File: src/rtl/div_pkg.sv
// Shared types and constants for the iterative RV32M divide/remainder unit.
package div_pkg;

   localparam int DIV_XLEN = 32;

   // Operation encodings as presented on i_op.
   typedef enum logic [1:0] {
      OP_DIV  = 2'b00,
      OP_DIVU = 2'b01,
      OP_REM  = 2'b10,
      OP_REMU = 2'b11
   } div_op_e;

   // Control states of the divider.
   typedef enum logic [1:0] {
      ST_IDLE = 2'b00,
      ST_CALC = 2'b01,
      ST_FIX  = 2'b10,
      ST_DONE = 2'b11
   } div_state_e;

   localparam logic [DIV_XLEN-1:0] DIV_ALL_ONES = {DIV_XLEN{1'b1}};
   localparam logic [DIV_XLEN-1:0] INT_MIN      = {1'b1, {(DIV_XLEN-1){1'b0}}};

   // Two's-complement negation of a full-width value.
   function automatic logic [DIV_XLEN-1:0] twos_neg(input logic [DIV_XLEN-1:0] v);
      return (~v) + {{(DIV_XLEN-1){1'b0}}, 1'b1};
   endfunction

   // Magnitude of an operand; signed operands with the MSB set are negated.
   // INT_MIN maps onto itself, which is its correct unsigned magnitude.
   function automatic logic [DIV_XLEN-1:0] magnitude(input logic [DIV_XLEN-1:0] v,
                                                     input logic            is_signed);
      return (is_signed && v[DIV_XLEN-1]) ? twos_neg(v) : v;
   endfunction

endpackage

File: src/rtl/iterative_divider_fast_adder.sv
// FastAdder: block-structured adder, BLOCKCOUNT blocks of BITPERBLOCK bits,
// carry passed block to block. Used by the divider as its trial subtractor.
module FastAdder #(
   parameter int BLOCKCOUNT  = 8,
   parameter int BITPERBLOCK = 4
) (
   input  logic [BLOCKCOUNT*BITPERBLOCK-1:0] i_a,
   input  logic [BLOCKCOUNT*BITPERBLOCK-1:0] i_b,
   input  logic                              i_c,
   output logic [BLOCKCOUNT*BITPERBLOCK-1:0] o_s,
   output logic                              o_c
);

   logic [BLOCKCOUNT:0] carry_s;

   assign carry_s[0] = i_c;

   for (genvar k = 0; k < BLOCKCOUNT; k++) begin : g_block
      logic [BITPERBLOCK:0] blk_sum_s;
      assign blk_sum_s = {1'b0, i_a[k*BITPERBLOCK +: BITPERBLOCK]}
                       + {1'b0, i_b[k*BITPERBLOCK +: BITPERBLOCK]}
                       + {{BITPERBLOCK{1'b0}}, carry_s[k]};
      assign o_s[k*BITPERBLOCK +: BITPERBLOCK] = blk_sum_s[BITPERBLOCK-1:0];
      assign carry_s[k+1] = blk_sum_s[BITPERBLOCK];
   end

   assign o_c = carry_s[BLOCKCOUNT];

endmodule

File: src/rtl/iterative_divider.sv
// iterative_divider: radix-2 restoring RV32M DIV/DIVU/REM/REMU unit.
// One quotient bit per cycle through a FastAdder trial subtractor, then a
// one-cycle sign fix. Divide-by-zero and signed overflow finish immediately.
// Optional build macro DIVIDER_EARLY_TERM_EN: when |a| < |b| the request
// also finishes immediately (quotient 0, remainder = dividend).
module iterative_divider
   import div_pkg::*;
#(
   parameter int XLEN        = DIV_XLEN,
   parameter int BLOCKCOUNT  = 8,
   parameter int BITPERBLOCK = 4
) (
   input  logic            i_clk,
   input  logic            i_rst_n,
   input  logic            i_valid,
   output logic            o_ready,
   input  logic [1:0]      i_op,
   input  logic [XLEN-1:0] i_a,
   input  logic [XLEN-1:0] i_b,
   output logic            o_valid,
   input  logic            i_ready,
   output logic [XLEN-1:0] o_result,
   output logic            o_busy
);

   localparam int CNT_W = $clog2(XLEN);
   localparam logic [CNT_W-1:0] CNT_LAST = CNT_W'(XLEN - 1);
   localparam logic [CNT_W-1:0] CNT_ONE  = CNT_W'(1);

   div_state_e      state_r, state_next_s;
   logic            is_rem_r, neg_q_r, neg_r_r;
   logic [XLEN-1:0] dividend_r, divisor_r, rem_r, quo_r, result_r;
   logic [CNT_W-1:0] cnt_r;
   logic            valid_r, ready_r, busy_r;

   // Request decode at the accept edge
   logic            accept_s, in_signed_s, in_is_rem_s, early_s;
   logic [XLEN-1:0] a_mag_s, b_mag_s;
   logic            special_s;
   logic [XLEN-1:0] special_result_s;

   assign accept_s    = i_valid && (state_r == ST_IDLE);
   assign in_signed_s = ~i_op[0];
   assign in_is_rem_s = i_op[1];
   assign a_mag_s     = magnitude(i_a, in_signed_s);
   assign b_mag_s     = magnitude(i_b, in_signed_s);

`ifdef DIVIDER_EARLY_TERM_EN
   assign early_s = (a_mag_s < b_mag_s);
`else
   assign early_s = 1'b0;
`endif

   // Trial subtraction: remainder shifted in the next dividend bit, minus divisor
   logic [XLEN-1:0] rem_shift_s, diff_s;
   logic            carry_s, take_s;

   assign rem_shift_s = {rem_r[XLEN-2:0], dividend_r[XLEN-1]};

   FastAdder #(
      .BLOCKCOUNT (BLOCKCOUNT),
      .BITPERBLOCK(BITPERBLOCK)
   ) u_trial_sub (
      .i_a(rem_shift_s),
      .i_b(~divisor_r),
      .i_c(1'b1),
      .o_s(diff_s),
      .o_c(carry_s)
   );

   // A remainder MSB shifted out makes the shifted value exceed any divisor,
   // so the subtraction must succeed even though the 32-bit adder shows a borrow.
   assign take_s = carry_s | rem_r[XLEN-1];

   // Sign-corrected final result
   logic [XLEN-1:0] fix_result_s;
   assign fix_result_s = is_rem_r ? (neg_r_r ? twos_neg(rem_r) : rem_r)
                                  : (neg_q_r ? twos_neg(quo_r) : quo_r);

   // Classify requests that finish without iterating and choose their result
   always_comb begin
      special_s        = 1'b0;
      special_result_s = {XLEN{1'b0}};
      if (i_b == {XLEN{1'b0}}) begin
         special_s        = 1'b1;
         special_result_s = in_is_rem_s ? i_a : DIV_ALL_ONES;
      end else if (in_signed_s && (i_a == INT_MIN) && (i_b == DIV_ALL_ONES)) begin
         special_s        = 1'b1;
         special_result_s = in_is_rem_s ? {XLEN{1'b0}} : INT_MIN;
      end else if (early_s) begin
         special_s        = 1'b1;
         special_result_s = in_is_rem_s ? i_a : {XLEN{1'b0}};
      end else begin
         special_s        = 1'b0;
         special_result_s = {XLEN{1'b0}};
      end
   end

   // Next-state logic
   always_comb begin
      state_next_s = state_r;
      case (state_r)
         ST_IDLE: begin
            if (accept_s) begin
               state_next_s = special_s ? ST_DONE : ST_CALC;
            end else begin
               state_next_s = ST_IDLE;
            end
         end
         ST_CALC: begin
            if (cnt_r == CNT_LAST) begin
               state_next_s = ST_FIX;
            end else begin
               state_next_s = ST_CALC;
            end
         end
         ST_FIX:  state_next_s = ST_DONE;
         ST_DONE: begin
            if (i_ready) begin
               state_next_s = ST_IDLE;
            end else begin
               state_next_s = ST_DONE;
            end
         end
         default: state_next_s = ST_IDLE;
      endcase
   end

   // State register and registered handshake/status outputs
   always_ff @(posedge i_clk) begin
      if (!i_rst_n) begin
         state_r <= ST_IDLE;
         valid_r <= 1'b0;
         ready_r <= 1'b1;
         busy_r  <= 1'b0;
      end else begin
         state_r <= state_next_s;
         valid_r <= (state_next_s == ST_DONE);
         ready_r <= (state_next_s == ST_IDLE);
         busy_r  <= (state_next_s != ST_IDLE);
      end
   end

   // Operand capture, restoring iterations and sign fix
   always_ff @(posedge i_clk) begin
      if (!i_rst_n) begin
         is_rem_r   <= 1'b0;
         neg_q_r    <= 1'b0;
         neg_r_r    <= 1'b0;
         dividend_r <= {XLEN{1'b0}};
         divisor_r  <= {XLEN{1'b0}};
         rem_r      <= {XLEN{1'b0}};
         quo_r      <= {XLEN{1'b0}};
         cnt_r      <= {CNT_W{1'b0}};
         result_r   <= {XLEN{1'b0}};
      end else begin
         case (state_r)
            ST_IDLE: begin
               if (accept_s) begin
                  is_rem_r   <= in_is_rem_s;
                  neg_q_r    <= in_signed_s & (i_a[XLEN-1] ^ i_b[XLEN-1]);
                  neg_r_r    <= in_signed_s & i_a[XLEN-1];
                  dividend_r <= a_mag_s;
                  divisor_r  <= b_mag_s;
                  rem_r      <= {XLEN{1'b0}};
                  quo_r      <= {XLEN{1'b0}};
                  cnt_r      <= {CNT_W{1'b0}};
                  if (special_s) begin
                     result_r <= special_result_s;
                  end
               end
            end
            ST_CALC: begin
               rem_r      <= take_s ? diff_s : rem_shift_s;
               quo_r      <= {quo_r[XLEN-2:0], take_s};
               dividend_r <= {dividend_r[XLEN-2:0], 1'b0};
               cnt_r      <= cnt_r + CNT_ONE;
            end
            ST_FIX: begin
               result_r <= fix_result_s;
            end
            ST_DONE: begin
               result_r <= result_r;
            end
            default: begin
               result_r <= result_r;
            end
         endcase
      end
   end

   assign o_valid  = valid_r;
   assign o_ready  = ready_r;
   assign o_busy   = busy_r;
   assign o_result = result_r;

endmodule

File: config.mk
export PLATFORM = ihp-sg13g2
export DESIGN_NAME = iterative_divider
export DESIGN_NICKNAME = d
export VERILOG_FILES = /design/src/rtl/div_pkg.sv /design/src/rtl/iterative_divider_fast_adder.sv /design/src/rtl/iterative_divider.sv
export SDC_FILE = /design/constraint.sdc
export NUM_CORES = 1
export LEC_CHECK = 0
export ABC_AREA = 1
export BUFFER_PORTS_ARGS = -buffer_cell sg13g2_buf_1
export CORE_MARGIN = 20
export CORE_UTILIZATION = 45
export CTS_BUF_LIST = sg13g2_buf_2 sg13g2_buf_4 sg13g2_buf_8
export DETAILED_ROUTE_END_ITERATION = 12
export SYNTH_ARGS = -nofsm -noshare
export SYNTH_HDL_FRONTEND = slang
export SYNTH_SLANG_ARGS = --single-unit
File: constraint.sdc
create_clock -name i_clk -period 5 [get_ports i_clk]
set_clock_uncertainty 0.2 [all_clocks]
set_input_delay 0.5 -clock i_clk [delete_from_list [all_inputs] [get_ports i_clk]]
set_output_delay 0.5 -clock i_clk [all_outputs]
set_load 0.005 [all_outputs]
Yosys cells after proc, flatten, opt, wreduce, memory -nomap -nowiden --
Index checks and enable logic that the tools add are counted. W data, S select, Z words.
Word-level totals: latch bits 0, output and inout port bits 35, memories kept 0, memory bits (read-only) 0, bits in writable memories 0, register bits 173, word-level logic and storage cells 94
Cells by class: divide/modulo/power cells 0, mux-type cells 27, shift operators 0, bitwise operators 10, $add $sub $neg 21, $lt $le $gt $ge 0, reduce and logical (&&, ||, !) cells 14, multiply operators 0, equal/unequal tests 9
Operators by type and width (count):
- $mux W32 | 14
- $pmux W32 S2 | 4
- $not A32 Y32 | 5
- $add A32 B1 Y32 const B | 4
- $eq A32 B32 Y1 const B | 2
- $add A4 B4 Y5 | 8
- $add A5 B1 Y5 | 7
- $logic_not A32 Y1 | 1
- $add A5 B1 Y5 const B | 2
- $pmux W5 S2 | 1
- $mux W2 | 4
- $pmux W2 S4 | 1
- $eq A2 B2 Y1 const B | 3
- $reduce_bool A2 Y1 | 3
- $eq A5 B5 Y1 const B | 1
- $logic_and A1 B1 Y1 | 5
- $mux W5 | 1
- $logic_not A2 Y1 | 2
- $ne A2 B2 Y1 const B | 2
- $reduce_and A2 Y1 | 2
- $reduce_and A3 Y1 | 1
- $and A1 B1 Y1 | 2
- $eq A2 B1 Y1 const B | 1
- $mux W1 | 2
- 3 further kinds | 3

Logic depth before layout (Yosys ltp) --
Gate-level depths: netlist of the first run.
depth in word-level cells 13, depth in mapped cells 53, mapped depth without buffers 52

By module --
A second synthesis of the first run with hierarchy kept.
Second synthesis, totals: cells, all modules 1649, area, all modules 21972.2 µm²
Modules (own cells, without submodules):
- iterative_divider | cells an instance 1482, area each 20136.0 µm², sequential area each 8475.1 µm², instances 1
- FastAdder | cells an instance 167, area each 1836.2 µm², sequential area each 0.0 µm², instances 1

Worst setup path after synthesis of the first run --
OpenSTA, ideal clock, no wires.
path type input port to flip-flop, start in i_b[0], end reg result_r[31], in the netlist o_result[31], stages 37, library setup time 122 ps, path slack 1468 ps, arrival time 3210 ps, path buffers 1, data required time 4678 ps, cell sequence inv_1 > nand3b_1 > nand2b_1 > nor4_2 > nand3b_1 > nor2_2 > inv_1 > nor3_2 > nand2_2 > nor2_2 > inv_1 > nor2_2 > inv_2 > nor3_2 > nand2_2 > nor2_2 > inv_1 > nor2_2 > inv_2 > nor3_2 > nand2b_2 > nor2_2 > inv_1 > nor2_2 > inv_2 > nor3_2 > nand2b_2 > nor2_2 > nand3b_1 > nor2_2 > inv_4 > o21ai_1 > nand2_2 > nand2_2 > buf_8 > o21ai_1 > a21oi_2
Between the ends: longest elaborated chain between the ends 7, elaborated cells between the ends (all ways) 12, those cells by class eq/ne (2); mux (7); reduce/logical (3)
RTL lines:
- start, declared | RTL line iterative_divider.sv:19 | input logic [XLEN-1:0] i_b,
- $eq A32 B32 Y1 | RTL line iterative_divider.sv:87 | end else if (in_signed_s && (i_a == INT_MIN) && (i_b == DIV_ALL_ONES)) begin
- $logic_and A1 B1 Y1 | RTL line iterative_divider.sv:87
- $mux W32 | RTL line iterative_divider.sv:87
- $mux W32 | RTL line iterative_divider.sv:84 | if (i_b == {XLEN{1'b0}}) begin
- $mux W32 | RTL line iterative_divider.sv:168 | if (special_s) begin
- $mux W32 | RTL line iterative_divider.sv:159 | if (accept_s) begin
- $pmux W32 S2 | RTL line iterative_divider.sv:157 | case (state_r)
- end signal, assigned | RTL line iterative_divider.sv:155 | result_r <= {XLEN{1'b0}};
- end signal, assigned | RTL line iterative_divider.sv:169 | result_r <= special_result_s;
- end signal, assigned | RTL line iterative_divider.sv:180 | result_r <= fix_result_s;
- end, declared | RTL line iterative_divider.sv:32 | logic [XLEN-1:0] dividend_r, divisor_r, rem_r, quo_r, result_r;
Several ways; a longest one is shown, not always the timed one. The select of a mux whose other input is x is not followed. A chain may end at the register's enable or synchronous reset.

Worst setup path after layout of the first run --
start reg rem_r[0], end reg rem_r[0]
Between the ends: longest elaborated chain between the ends 12
RTL lines:
- start, declared | RTL line iterative_divider.sv:32
- start signal, assigned | RTL line iterative_divider.sv:152 | rem_r <= {XLEN{1'b0}};
- start signal, assigned | RTL line iterative_divider.sv:165 | rem_r <= {XLEN{1'b0}};
- start signal, assigned | RTL line iterative_divider.sv:174 | rem_r <= take_s ? diff_s : rem_shift_s;
- $add A4 B4 Y5 | RTL line iterative_divider_fast_adder.sv:21 | + {1'b0, i_b[k*BITPERBLOCK +: BITPERBLOCK]}
- $add A5 B1 Y5 (8 in a row) | RTL line iterative_divider_fast_adder.sv:22 | + {{BITPERBLOCK{1'b0}}, carry_s[k]};
- $or A1 B1 Y1 | RTL line iterative_divider.sv:73 | assign take_s = carry_s | rem_r[XLEN-1];
- $mux W32 | RTL line iterative_divider.sv:174
- $pmux W32 S2 | RTL line iterative_divider.sv:157
Every way passes these cells.

==> results by group, run 1 <==
Critical path
  • CP arrival: 4250 ps
  • CP startpoint kind: flop
  • Reg2Reg Setup Slack: 730 ps
  • FF-to-FF Start: rem_r[0]$_SDFFE_PN0P_
  • Critical path's largest stage delay: between 200 and 300 ps
  • Critical path origin: rem_r[0]$_SDFFE_PN0P_
  • Crit. End Element: flop
  • Crit-path max FO: 8
  • Critical Path Sink: rem_r[0]$_SDFFE_PN0P_
  • RR Endpoint: rem_r[0]$_SDFFE_PN0P_
  • R2R depth: 54
  • CP Class: reg -> reg
  • Req. time, crit path: 4980 ps
  • Most frequent CP cell: nand2_2
  • CP max-delay cell: dfrbpq_1

Cells and area
  • Layout Cells excl Fill: 1962
  • Nets: 2021
  • Design area: 0.0247 mm^2
  • Most frequent cells in the layout: a21oi_1 (276), buf_1 (242), o21ai_1 (175)
  • ANT cells: 0
  • P&R area growth vs syn: 13.1%
  • Fraction of layout cells with a size suffix above 1: 8.97%
  • Most common cell after layout, fill and taps aside: a21oi_1

Timing
  • Final hold violations: 0
  • Final setup fails: 0
  • Slew Limit Fails: 0
  • Measured slew at the worst slew-check pin: 637 ps
  • Worst slew margin: 74.6%
  • Max-fanout violation count: 1
  • Unrepaired setup endpoints after global routing: no
  • Fmax: approximately 230 MHz
  • Minimum clock period: 4270 ps
  • Final period utilization: 85.4%
  • Setup TNS Final: 0 ps

Power
  • Max VDD drop: approximately 2.5 mV
  • Power density over the cells: 163 mW/mm^2
  • Lkg Pwr: 1490 nW
  • Power Total: 4.02 mW

GRT
  • Largest net degree at the start of global routing: 17
  • GR Util All Layers: 9.47%
  • Grt ovf: 0
  • Via count of the first global-routing pass: 11.4k
  • Initial antenna violation count: 0
  • First-pass GRT wire length: 76300 um

CTS
  • Clock root cell: buf_8
  • Post_cts resized: 0
  • Clk buf depth: 3
  • CTS clock-pin slew for the worst setup and hold paths: 30 ps
  • CTS buffer count: 49
  • Htree depth: 5
  • CTS tree: built
  • # clock sinks: 173
  • Hold-fix buffers, CTS: 0
  • Post-CTS Repair Setup Buffers: 0
  • Later-pin clock latency in the skew report: 310 ps

Drt
  • Via-to-Cell Ratio: 5.96
  • 1st-iter DRT viols: 715
  • WL per Instance: 24.9 um
  • DRC violations left: 0
  • Pre-antenna DRT Iters: 5
  • Via count: 11.7k
  • Total Routed Length: about 49000 um
  • Post-DRT Antenna Nets: 0

Die
  • Tapcell count: 0
  • IO Pins: 105
  • Die area: slightly below 0.07 mm^2
  • Initial Util: about 46%
  • Die W: about 260 um
  • Die Ht: 260 um
  • Core footprint: 0.0474 mm^2
  • Std-Cell Rows: 57

Yosys
  • Avg Cell Area, Syn: 13.6 um^2
  • Number of synthesized register bits: 173
  • Primary FF master, synth: dfrbpq_1
  • Synthesized instance count: 1606
  • YS warnings: 1
  • Synth unique cells: 33
  • Post-Syn Area: approximately 0.022 mm^2
  • Post-synthesis sequential area ratio: 38.8%

Place
  • Hpwl dp: 39400 um
  • GP Congestion: 0.530
  • Placed Cells: around 1.9k
  • Placed instance area: approximately 0.023 mm^2
  • Port bufs: around 100

Run status
  • Status: finished with violations
  • Failing checks: max-fanout violations

Run
  • Max Cap Viol: 0

Worst hold path
  • Worst min path class: reg -> reg
## metrics by stage
| step | util, % | hold WS [ps] | setup WS (ps) |
|---|---|---|---|
| 2_1_floorplan | - | 72.9 | 1470 |
| 3_3_place_gp | 49.5 | 90.9 | 672 |
| 3_5_place_dp | 49.5 | 91.5 | 601 |
| 4_1_cts | 52.1 | 100 | 743 |
| 5_1_grt | 52.1 | 122 | 261 |
| 6_report | 52.1 | 95.5 | 730 |
## state kept, by name (all words and copies together) (netlist names)
register    flops
is_rem_r        1
o_result       32
o_valid         1
divisor_r      32
dividend_r     32
quo_r          32
state_r         2
o_ready         1
rem_r          32
o_busy          1
cnt_r           5
neg_r_r         1
neg_q_r         1
## layer usage
metal   global-route usage (%)  up-vias  share of wire, %  wire (um)
Metal5                       0        -            0.0041          2
Metal4                   0.152        2               3.9       1910
Metal3                    14.9      315                43      21200
Metal2                    23.7     5250                53      25800
Metal1                       -     6120                 -          -
## area by class of cell
cell class / count / area (um^2)
flip-flops and latches: 173 / 8480
inverters: 157 / 927
tie cells: 173 / 1260
repair buffers: 242 / 1760
fillers: 2887 / 22700
clock buffers: 49 / 1160
multi-input cells: 1155 / 11100
clock inverters: 13 / 70.8
## kinds of logic after synthesis
logic type | count (synthesis) | synth area share, %
other cells | 1 | 0.0332
compound gates | 566 | 24.8
buf+inv | 277 | 10.6
xor+xnor | 82 | 5.45
flops | 173 | 38.8
simple gates | 507 | 20.4
## worst min-delay path by stage
stage | startpoint | to | slack (ps) | cells past startpoint
floorplan | o_result[0]$_SDFFE_PN0P_ | o_result[0]$_SDFFE_PN0P_ | 70 | 2
global placement | o_result[3]$_SDFFE_PN0P_ | o_result[3]$_SDFFE_PN0P_ | 90 | 2
detailed placement | o_result[10]$_SDFFE_PN0P_ | o_result[10]$_SDFFE_PN0P_ | 90 | 2
CTS | o_result[10]$_SDFFE_PN0P_ | o_result[10]$_SDFFE_PN0P_ | 100 | 2
global route | o_result[11]$_SDFFE_PN0P_ | o_result[11]$_SDFFE_PN0P_ | 120 | 2
finish | o_result[0]$_SDFFE_PN0P_ | o_result[0]$_SDFFE_PN0P_ | 100 | 2
## worst max-delay path: cells and delay by family, from the launching register on
family / cells / cell delay (ps)
DFF: 1 / 260
buffers and inverters: 3 / 480
AOI/OAI and AO/OA: 2 / 150
and+or+nand+nor: 49 / 3020
## synth_stat cells (all sizes together), types with 2 or more instances
master | n | area (um^2)
nand3b | 24 | 305
xnor2 | 62 | 900
nand3 | 83 | 753
and2 | 2 | 18.1
nand2 | 200 | 1630
dfrbpq | 173 | 8480
nor4 | 2 | 32.7
o21ai | 175 | 1590
buf | 120 | 1380
inv | 157 | 927
a221oi | 5 | 72.6
nand2b | 32 | 301
nand4 | 8 | 87.1
nor2b | 4 | 36.3
nor2 | 133 | 1070
xor2 | 20 | 290
nor3 | 19 | 216
a21o | 8 | 102
a22oi | 91 | 987
a21oi | 287 | 2660
## power breakdown
part,internal [mW],switching [mW],total (mW)
Combinational,0.282,0.531,0.813
Sequential,1.97,0.0601,2.03
Clock,0.726,0.447,1.17
Total,2.98,1.04,4.02
Power figures use the tool's default switching activity.
==> inputs of run 2 (changes only) <==
- BUFFER_PORTS_ARGS: -buffer_cell sg13g2_buf_1 -> -buffer_cell sg13g2_buf_2
- PLACE_DENSITY: default -> 0.66
- clock period: 5 -> 3.6 ns (I/O delays scaled with it)
==> results by group, run 2 (synthesis gave the netlist of run 1 again) <==
Run status
  • Status: finished with violations (unchanged)
  • Failing checks: max-fanout violations, negative setup slack (was max-fanout violations)

Drt
  • DRC violations left: 0 (unchanged)
  • WL per Instance: 24.6 um (was 24.9 um)
  • Via-to-Cell Ratio: 5.80 (was 5.96)
  • Via count: 14.0k (was 11.7k)
  • Pre-antenna DRT Iters: 5 (unchanged)
  • Total Routed Length: 59300 um (was 48900 um)
  • 1st-iter DRT viols: 981 (was 715)
  • Post-DRT Antenna Nets: 0 (unchanged)

Cells and area
  • Most frequent cells in the layout: buf_1 (556), a21oi_1 (260), o21ai_1 (175) (was a21oi_1 (276), buf_1 (242), o21ai_1 (175))
  • ANT cells: 0 (unchanged)
  • Layout Cells excl Fill: 2411 (was 1962)
  • Final Util: 60.6% (was 52.1%)
  • Design area: 0.0287 mm^2 (was 0.0247 mm^2)
  • Nets: 2470 (was 2021)
  • Most common cell after layout, fill and taps aside: buf_1 (was a21oi_1)
  • Fraction of layout cells with a size suffix above 1: 14.3% (was 8.97%)
  • P&R area growth vs syn: 31.5% (was 13.1%)

Critical path
  • Crit-path max FO: 3 (was 8)
  • CP max-delay cell: dfrbpq_2 (was dfrbpq_1)
  • CP bufs+invs: 39 (was 3)
  • Most frequent CP cell: buf_1 (was nand2_2)
  • Req. time, crit path: 3580 ps (was 4980 ps)
  • Family with the most delay on the worst path: buffers and inverters (was simple AND/OR/NAND/NOR gates)
  • CP Class: reg -> reg (unchanged)
  • CP startpoint kind: flop (unchanged)
  • CP arrival: 4290 ps (was 4250 ps)
  • Critical path's largest stage delay: 200 ps (was 260 ps)
  • Crit. End Element: flop (unchanged)

Timing
  • Final setup fails: 39 (was 0)
  • Worst slew margin: 83.8% (was 74.6%)
  • Unrepaired setup endpoints after global routing: yes (was no)
  • Max-fanout violation count: 1 (unchanged)
  • Final hold violations: 0 (unchanged)
  • Worst hold slack: 84.9 ps (was 95.5 ps)
  • Measured slew at the worst slew-check pin: 407 ps (was 637 ps)
  • Fmax: 232 MHz (was 234 MHz)
  • Setup TNS Final: -20260 ps (was 0 ps)
  • Final setup slack of the worst path: -711 ps (was 730 ps)
  • Slew Limit Fails: 0 (unchanged)
  • Minimum clock period: 4310 ps (was 4270 ps)
  • Final period utilization: 120% (was 85.4%)

CTS
  • CTS buffer count: 49 (unchanged)
  • CTS tree: built (unchanged)
  • Clk buf depth: 3 (unchanged)
  • CTS clock-pin slew for the worst setup and hold paths: 30 ps (about the same)
  • Htree depth: 5 (unchanged)
  • Later-pin clock latency in the skew report: 310 ps (about the same)
  • # clock sinks: 173 (unchanged)
  • Hold-fix buffers, CTS: 0 (unchanged)
  • Clock root cell: buf_8 (unchanged)

Power
  • Max VDD drop: 3.56 mV (was 2.55 mV)
  • Power Total: 6.62 mW (was 4.02 mW)
  • Lkg Pwr: 1320 nW (was 1490 nW)
  • Power density over the cells: 231 mW/mm^2 (was 163 mW/mm^2)

GRT
  • Largest net degree at the start of global routing: 17 (unchanged)
  • First-pass GRT wire length: 88600 um (was 76300 um)
  • Initial antenna violation count: 0 (unchanged)
  • Grt ovf: 0 (unchanged)
  • GR Util All Layers: 11.0% (was 9.47%)
  • Via count of the first global-routing pass: 13.2k (was 11.4k)

Place
  • Placed Cells: 2018 (was 1900)
  • Place WS: -200 ps (was 601 ps)
  • Placed instance area: 0.0247 mm^2 (was 0.0235 mm^2)
  • GP Congestion: 0.523 (was 0.530)
  • Hpwl dp: 41200 um (was 39400 um)
  • Port bufs: 104 (unchanged)

Worst hold path
  • Worst min path class: in -> reg (was reg -> reg)

Die
  • IO Pins: 105 (unchanged)
  • Initial Util: 46.1% (unchanged)
  • Std-Cell Rows: 57 (unchanged)
  • Die area: 0.0678 mm^2 (unchanged)
  • Core footprint: 0.0474 mm^2 (unchanged)
  • Die W: 260 um (unchanged)
  • Tapcell count: 0 (unchanged)
  • Die Ht: 260 um (unchanged)

Run
  • Max Cap Viol: 0 (unchanged)
-- run 2: cell count changes in the layout (fill, tap and decap cells not counted), sizes merged --
cell,change
buf,+449
-- run 2: where the power goes --
group	internal [mW]	switching (mW)	total, mW
Clock	1.01	0.626	1.64
Sequential	2.74	0.0800	2.82
Combinational	1.03	1.13	2.16
Total	4.78	1.84	6.62
-- run 2: path summary, 6_finish.rpt --
path	start	to	slack, ps	cells after the start
worst min-delay path	i_b[19]	divisor_r[19]$_SDFFE_PN0P_	80	3
worst max-delay path	rem_r[1]$_SDFFE_PN0P_	rem_r[8]$_SDFFE_PN0P_	-710	54
worst max register to register	rem_r[1]$_SDFFE_PN0P_	rem_r[8]$_SDFFE_PN0P_	-710	54
worst min register to register	o_result[0]$_SDFFE_PN0P_	o_result[0]$_SDFFE_PN0P_	100	2
-- run 2: cell type report --
class / count / area, um^2
fillers: 2594 / 18600
multi-input cells: 1155 / 11200
flip-flops and latches: 173 / 8490
repair buffers: 691 / 5640
tie cells: 173 / 1260
clock buffers: 49 / 1160
inverters: 157 / 931
clock inverters: 13 / 70.8
-- run 2: tightest hold or removal path, cell delays in order --
cell,delay (ps)
buf_2,70
xnor2_1,80
a21oi_1,50
-- run 2: routing by layer --
metal | vias up | routed length [um] | GRT usage, %
Metal4 | 12 | 5370 | 1.41
Metal2 | 6307 | 30500 | 28.2
Metal3 | 656 | 23400 | 15.9
Metal5 | - | 74 | 0
Metal1 | 7012 | - | -
-- run 2: repair_timing --
action	in CTS	in global routing
pin swaps	12	37
gates resized for setup	17	46
setup buffers	261	94
endpoints found under the setup margin	33	69
==> inputs of run 3 (changes only) <==
- ABC_AREA: 1 -> default
==> results by group, run 3 <==
Timing
  • Measured slew at the worst slew-check pin: 553 ps (was 407 ps)
  • Final hold violations: 0 (unchanged)
  • Final setup fails: 0 (was 39)
  • Worst slew margin: 78.0% (was 83.8%)
  • Fmax: 289 MHz (was 232 MHz)
  • Max-fanout violation count: 1 (unchanged)
  • Worst hold slack: 87.9 ps (was 84.9 ps)
  • Minimum clock period: 3460 ps (was 4310 ps)
  • Slew Limit Fails: 0 (unchanged)
  • Setup TNS Final: 0 ps (was -20260 ps)
  • Final period utilization: 96.1% (was 120%)

CTS
  • Hold-fix buffers, CTS: 0 (unchanged)
  • # clock sinks: 173 (unchanged)
  • Htree depth: 5 (unchanged)
  • Later-pin clock latency in the skew report: 310 ps (about the same)
  • CTS buffer count: 49 (unchanged)
  • Clk buf depth: 3 (unchanged)
  • CTS clock-pin slew for the worst setup and hold paths: 30 ps (about the same)
  • Clock root cell: buf_8 (unchanged)
  • CTS tree: built (unchanged)

Critical path
  • CP Class: reg -> reg (unchanged)
  • CP arrival: 3450 ps (was 4290 ps)
  • Req. time, crit path: 3590 ps (was 3580 ps)
  • Crit. End Element: flop (unchanged)
  • R2R depth: 19 (was 54)
  • Crit-path max FO: 7 (was 3)
  • CP startpoint kind: flop (unchanged)

Worst hold path
  • Worst min path class: in -> reg (unchanged)
  • Hold depth: 3 (unchanged)

Drt
  • Via count: 11.4k (was 14.0k)
  • 1st-iter DRT viols: 593 (was 981)
  • Total Routed Length: 48700 um (was 59300 um)
  • WL per Instance: 25.2 um (was 24.6 um)
  • Post-DRT Antenna Nets: 0 (unchanged)
  • DRC violations left: 0 (unchanged)
  • Via-to-Cell Ratio: 5.87 (was 5.80)
  • Pre-antenna DRT Iters: 5 (unchanged)

Cells and area
  • Multi-input logic area: 0.0120 mm^2 (was 0.0112 mm^2)
  • Final Util: 51.9% (was 60.6%)
  • Fraction of layout cells with a size suffix above 1: 8.85% (was 14.3%)
  • ANT cells: 0 (unchanged)
  • Nets: 1991 (was 2470)
  • P&R area growth vs syn: 13.7% (was 31.5%)
  • Most common cell after layout, fill and taps aside: nor2_1 (was buf_1)
  • Most frequent cells in the layout: nor2_1 (184), nand2_1 (178), dfrbpq_1 (173), tiehi (173), buf_1 (140) (was buf_1 (556), a21oi_1 (260), o21ai_1 (175))
  • Filler instances: 2897 (was 2594)
  • FF+latch area: 0.00848 mm^2 (was 0.00849 mm^2)

Die
  • Die Ht: 262 um (was 260 um)
  • Die area: 0.0689 mm^2 (was 0.0678 mm^2)
  • Die W: 262 um (was 260 um)
  • Initial Util: 45.7% (was 46.1%)
  • Core footprint: 0.0487 mm^2 (was 0.0474 mm^2)
  • Std-Cell Rows: 58 (was 57)
  • IO Pins: 105 (unchanged)
  • Tapcell count: 0 (unchanged)

Place
  • Hpwl dp: 39300 um (was 41200 um)
  • Port bufs: 104 (unchanged)
  • GP Congestion: 0.535 (was 0.523)

Run status
  • Status: finished with violations (unchanged)
  • Failing checks: max-fanout violations (was max-fanout violations, negative setup slack)

GRT
  • First-pass GRT wire length: 76300 um (was 88600 um)
  • Initial antenna violation count: 0 (unchanged)
  • Via count of the first global-routing pass: 11.6k (was 13.2k)
  • Largest net degree at the start of global routing: 17 (unchanged)
  • GR Util All Layers: 9.33% (was 11.0%)
  • Grt ovf: 0 (unchanged)

Yosys
  • Post-synthesis sequential area ratio: 38.1% (was 38.8%)
  • Most instantiated cells after synthesis: nor2_1 (184), nand2_1 (178), dfrbpq_1 (173) (was a21oi_1 (276), o21ai_1 (175), dfrbpq_1 (173))
  • Number of synthesized register bits: 173 (unchanged)
  • Synthesized instance count: 1594 (was 1606)
  • Top cells by area, synth: dfrbpq_1 (38%), xnor2_1 (8.2%), nor2_1 (6.0%), nand2_1 (5.8%), a21oi_1 (5.3%) (was dfrbpq_1 (39%), a21oi_1 (11%), o21ai_1 (7.3%), nand2_1 (5.1%), a22oi_1 (4.5%))
  • Post-Syn Area: 0.0223 mm^2 (was 0.0218 mm^2)
  • YS warnings: 1 (unchanged)
  • Count leader, synth: nor2_1 (was a21oi_1)
  • Avg Cell Area, Syn: 14.0 um^2 (was 13.6 um^2)
  • Synth unique cells: 39 (was 33)
  • Synth top area share: 38.1% (was 38.8%)
  • Synth area leader: dfrbpq_1 (unchanged)
  • Primary FF master, synth: dfrbpq_1 (unchanged)

Power
  • Power density over the cells: 188 mW/mm^2 (was 231 mW/mm^2)
  • Power Total: 4.77 mW (was 6.62 mW)
  • Lkg Pwr: 1560 nW (was 1320 nW)
  • Max VDD drop: 11.7 mV (was 3.56 mV)

Run
  • Max Cap Viol: 0 (unchanged)
-- run 3: cell types whose count changed in the layout (fill, tap and decap cells not counted), moves of 30 or more --
cell / previous run / this run
nor2b_1: 4 / 38
nand3_1: 83 / 20
nor2_2: 33 / 2
nand2_1: 148 / 178
o21ai_1: 175 / 126
nand2_2: 52 / 0
a21oi_1: 260 / 130
xnor2_1: 62 / 125
inv_1: 138 / 77
nor3_1: 12 / 45
nor2_1: 100 / 184
buf_1: 556 / 140
-- run 3: cell families (layout without fill, tap and decap cells) --
logic type / count (synthesis) / count (layout) / synth area share [%]
other cells: 1 / 173 / 0.0326
mux: 7 / 7 / 0.571
buf+inv: 210 / 376 / 8.05
xor+xnor: 172 / 172 / 11.2
flops: 173 / 173 / 38.1
simple gates: 653 / 653 / 25.2
compound gates: 378 / 378 / 16.8
-- run 3: stage by stage --
stage	cells	setup WS [ps]	cell area, um^2
2_1_floorplan	1766	545	23500
3_3_place_gp	1860	97.8	24000
3_5_place_dp	1860	42.8	24000
4_1_cts	1922	186	25200
5_1_grt	1932	-82.6	25300
6_report	1932	140	25300
-- run 3: cell type report --
type | instances | share of cell area, %
clock buffers | 49 | 4.57
clock inverters | 13 | 0.280
inverters | 65 | 1.41
multi-input cells | 1210 | 47.4
flip-flops and latches | 173 | 33.5
tie cells | 173 | 4.96
repair buffers | 249 | 7.94
-- run 3: report_power, final --
part           internal, mW  switching, mW
Combinational         0.163          0.272
Clock                  1.01          0.612
Sequential             2.67         0.0364
Total                  3.85          0.920
-- run 3: worst paths after layout --
check	start	endpoint	slack [ps]
max	rem_r[0]$_SDFFE_PN0P_	rem_r[2]$_SDFFE_PN0P_	140
min reg2reg	o_result[10]$_SDFFE_PN0P_	o_result[10]$_SDFFE_PN0P_	100
min	i_a[0]	dividend_r[0]$_SDFFE_PN0P_	90
max reg2reg	rem_r[0]$_SDFFE_PN0P_	rem_r[2]$_SDFFE_PN0P_	140
-- run 3: routing by layer --
| layer | GRT usage [%] | wire length, um | vias up |
|---|---|---|---|
| Metal2 | 22.8 | 25200 | 5104 |
| Metal4 | 0.101 | 1650 | 0 |
| Metal5 | 0 | 0 | - |
| Metal3 | 15.2 | 21800 | 250 |
| Metal1 | - | - | 5996 |
-- run 3: critical path: stages (launching register included) --
cell and delay [ps]:
dfrbpq_1 200, nor2b_2 120, o21ai_1 130, a221oi_1 270
a221oi_1 180, buf_1 100, or4_1 200, a221oi_1 170
buf_2 140, a221oi_1 150, nor4_1 190, or4_1 180
a221oi_1 110, or3_1 180, a221oi_1 180, buf_4 170
buf_1 140, o21ai_1 100, xnor2_1 110, a21o_1 130
-- run 3: repair_timing --
| action | in CTS | in global routing |
|---|---|---|
| hold endpoints to repair | 0 | 0 |
| setup buffers | 0 | 10 |
| resized for setup | 0 | 1 |
| setup endpoints to repair | 0 | 27 |
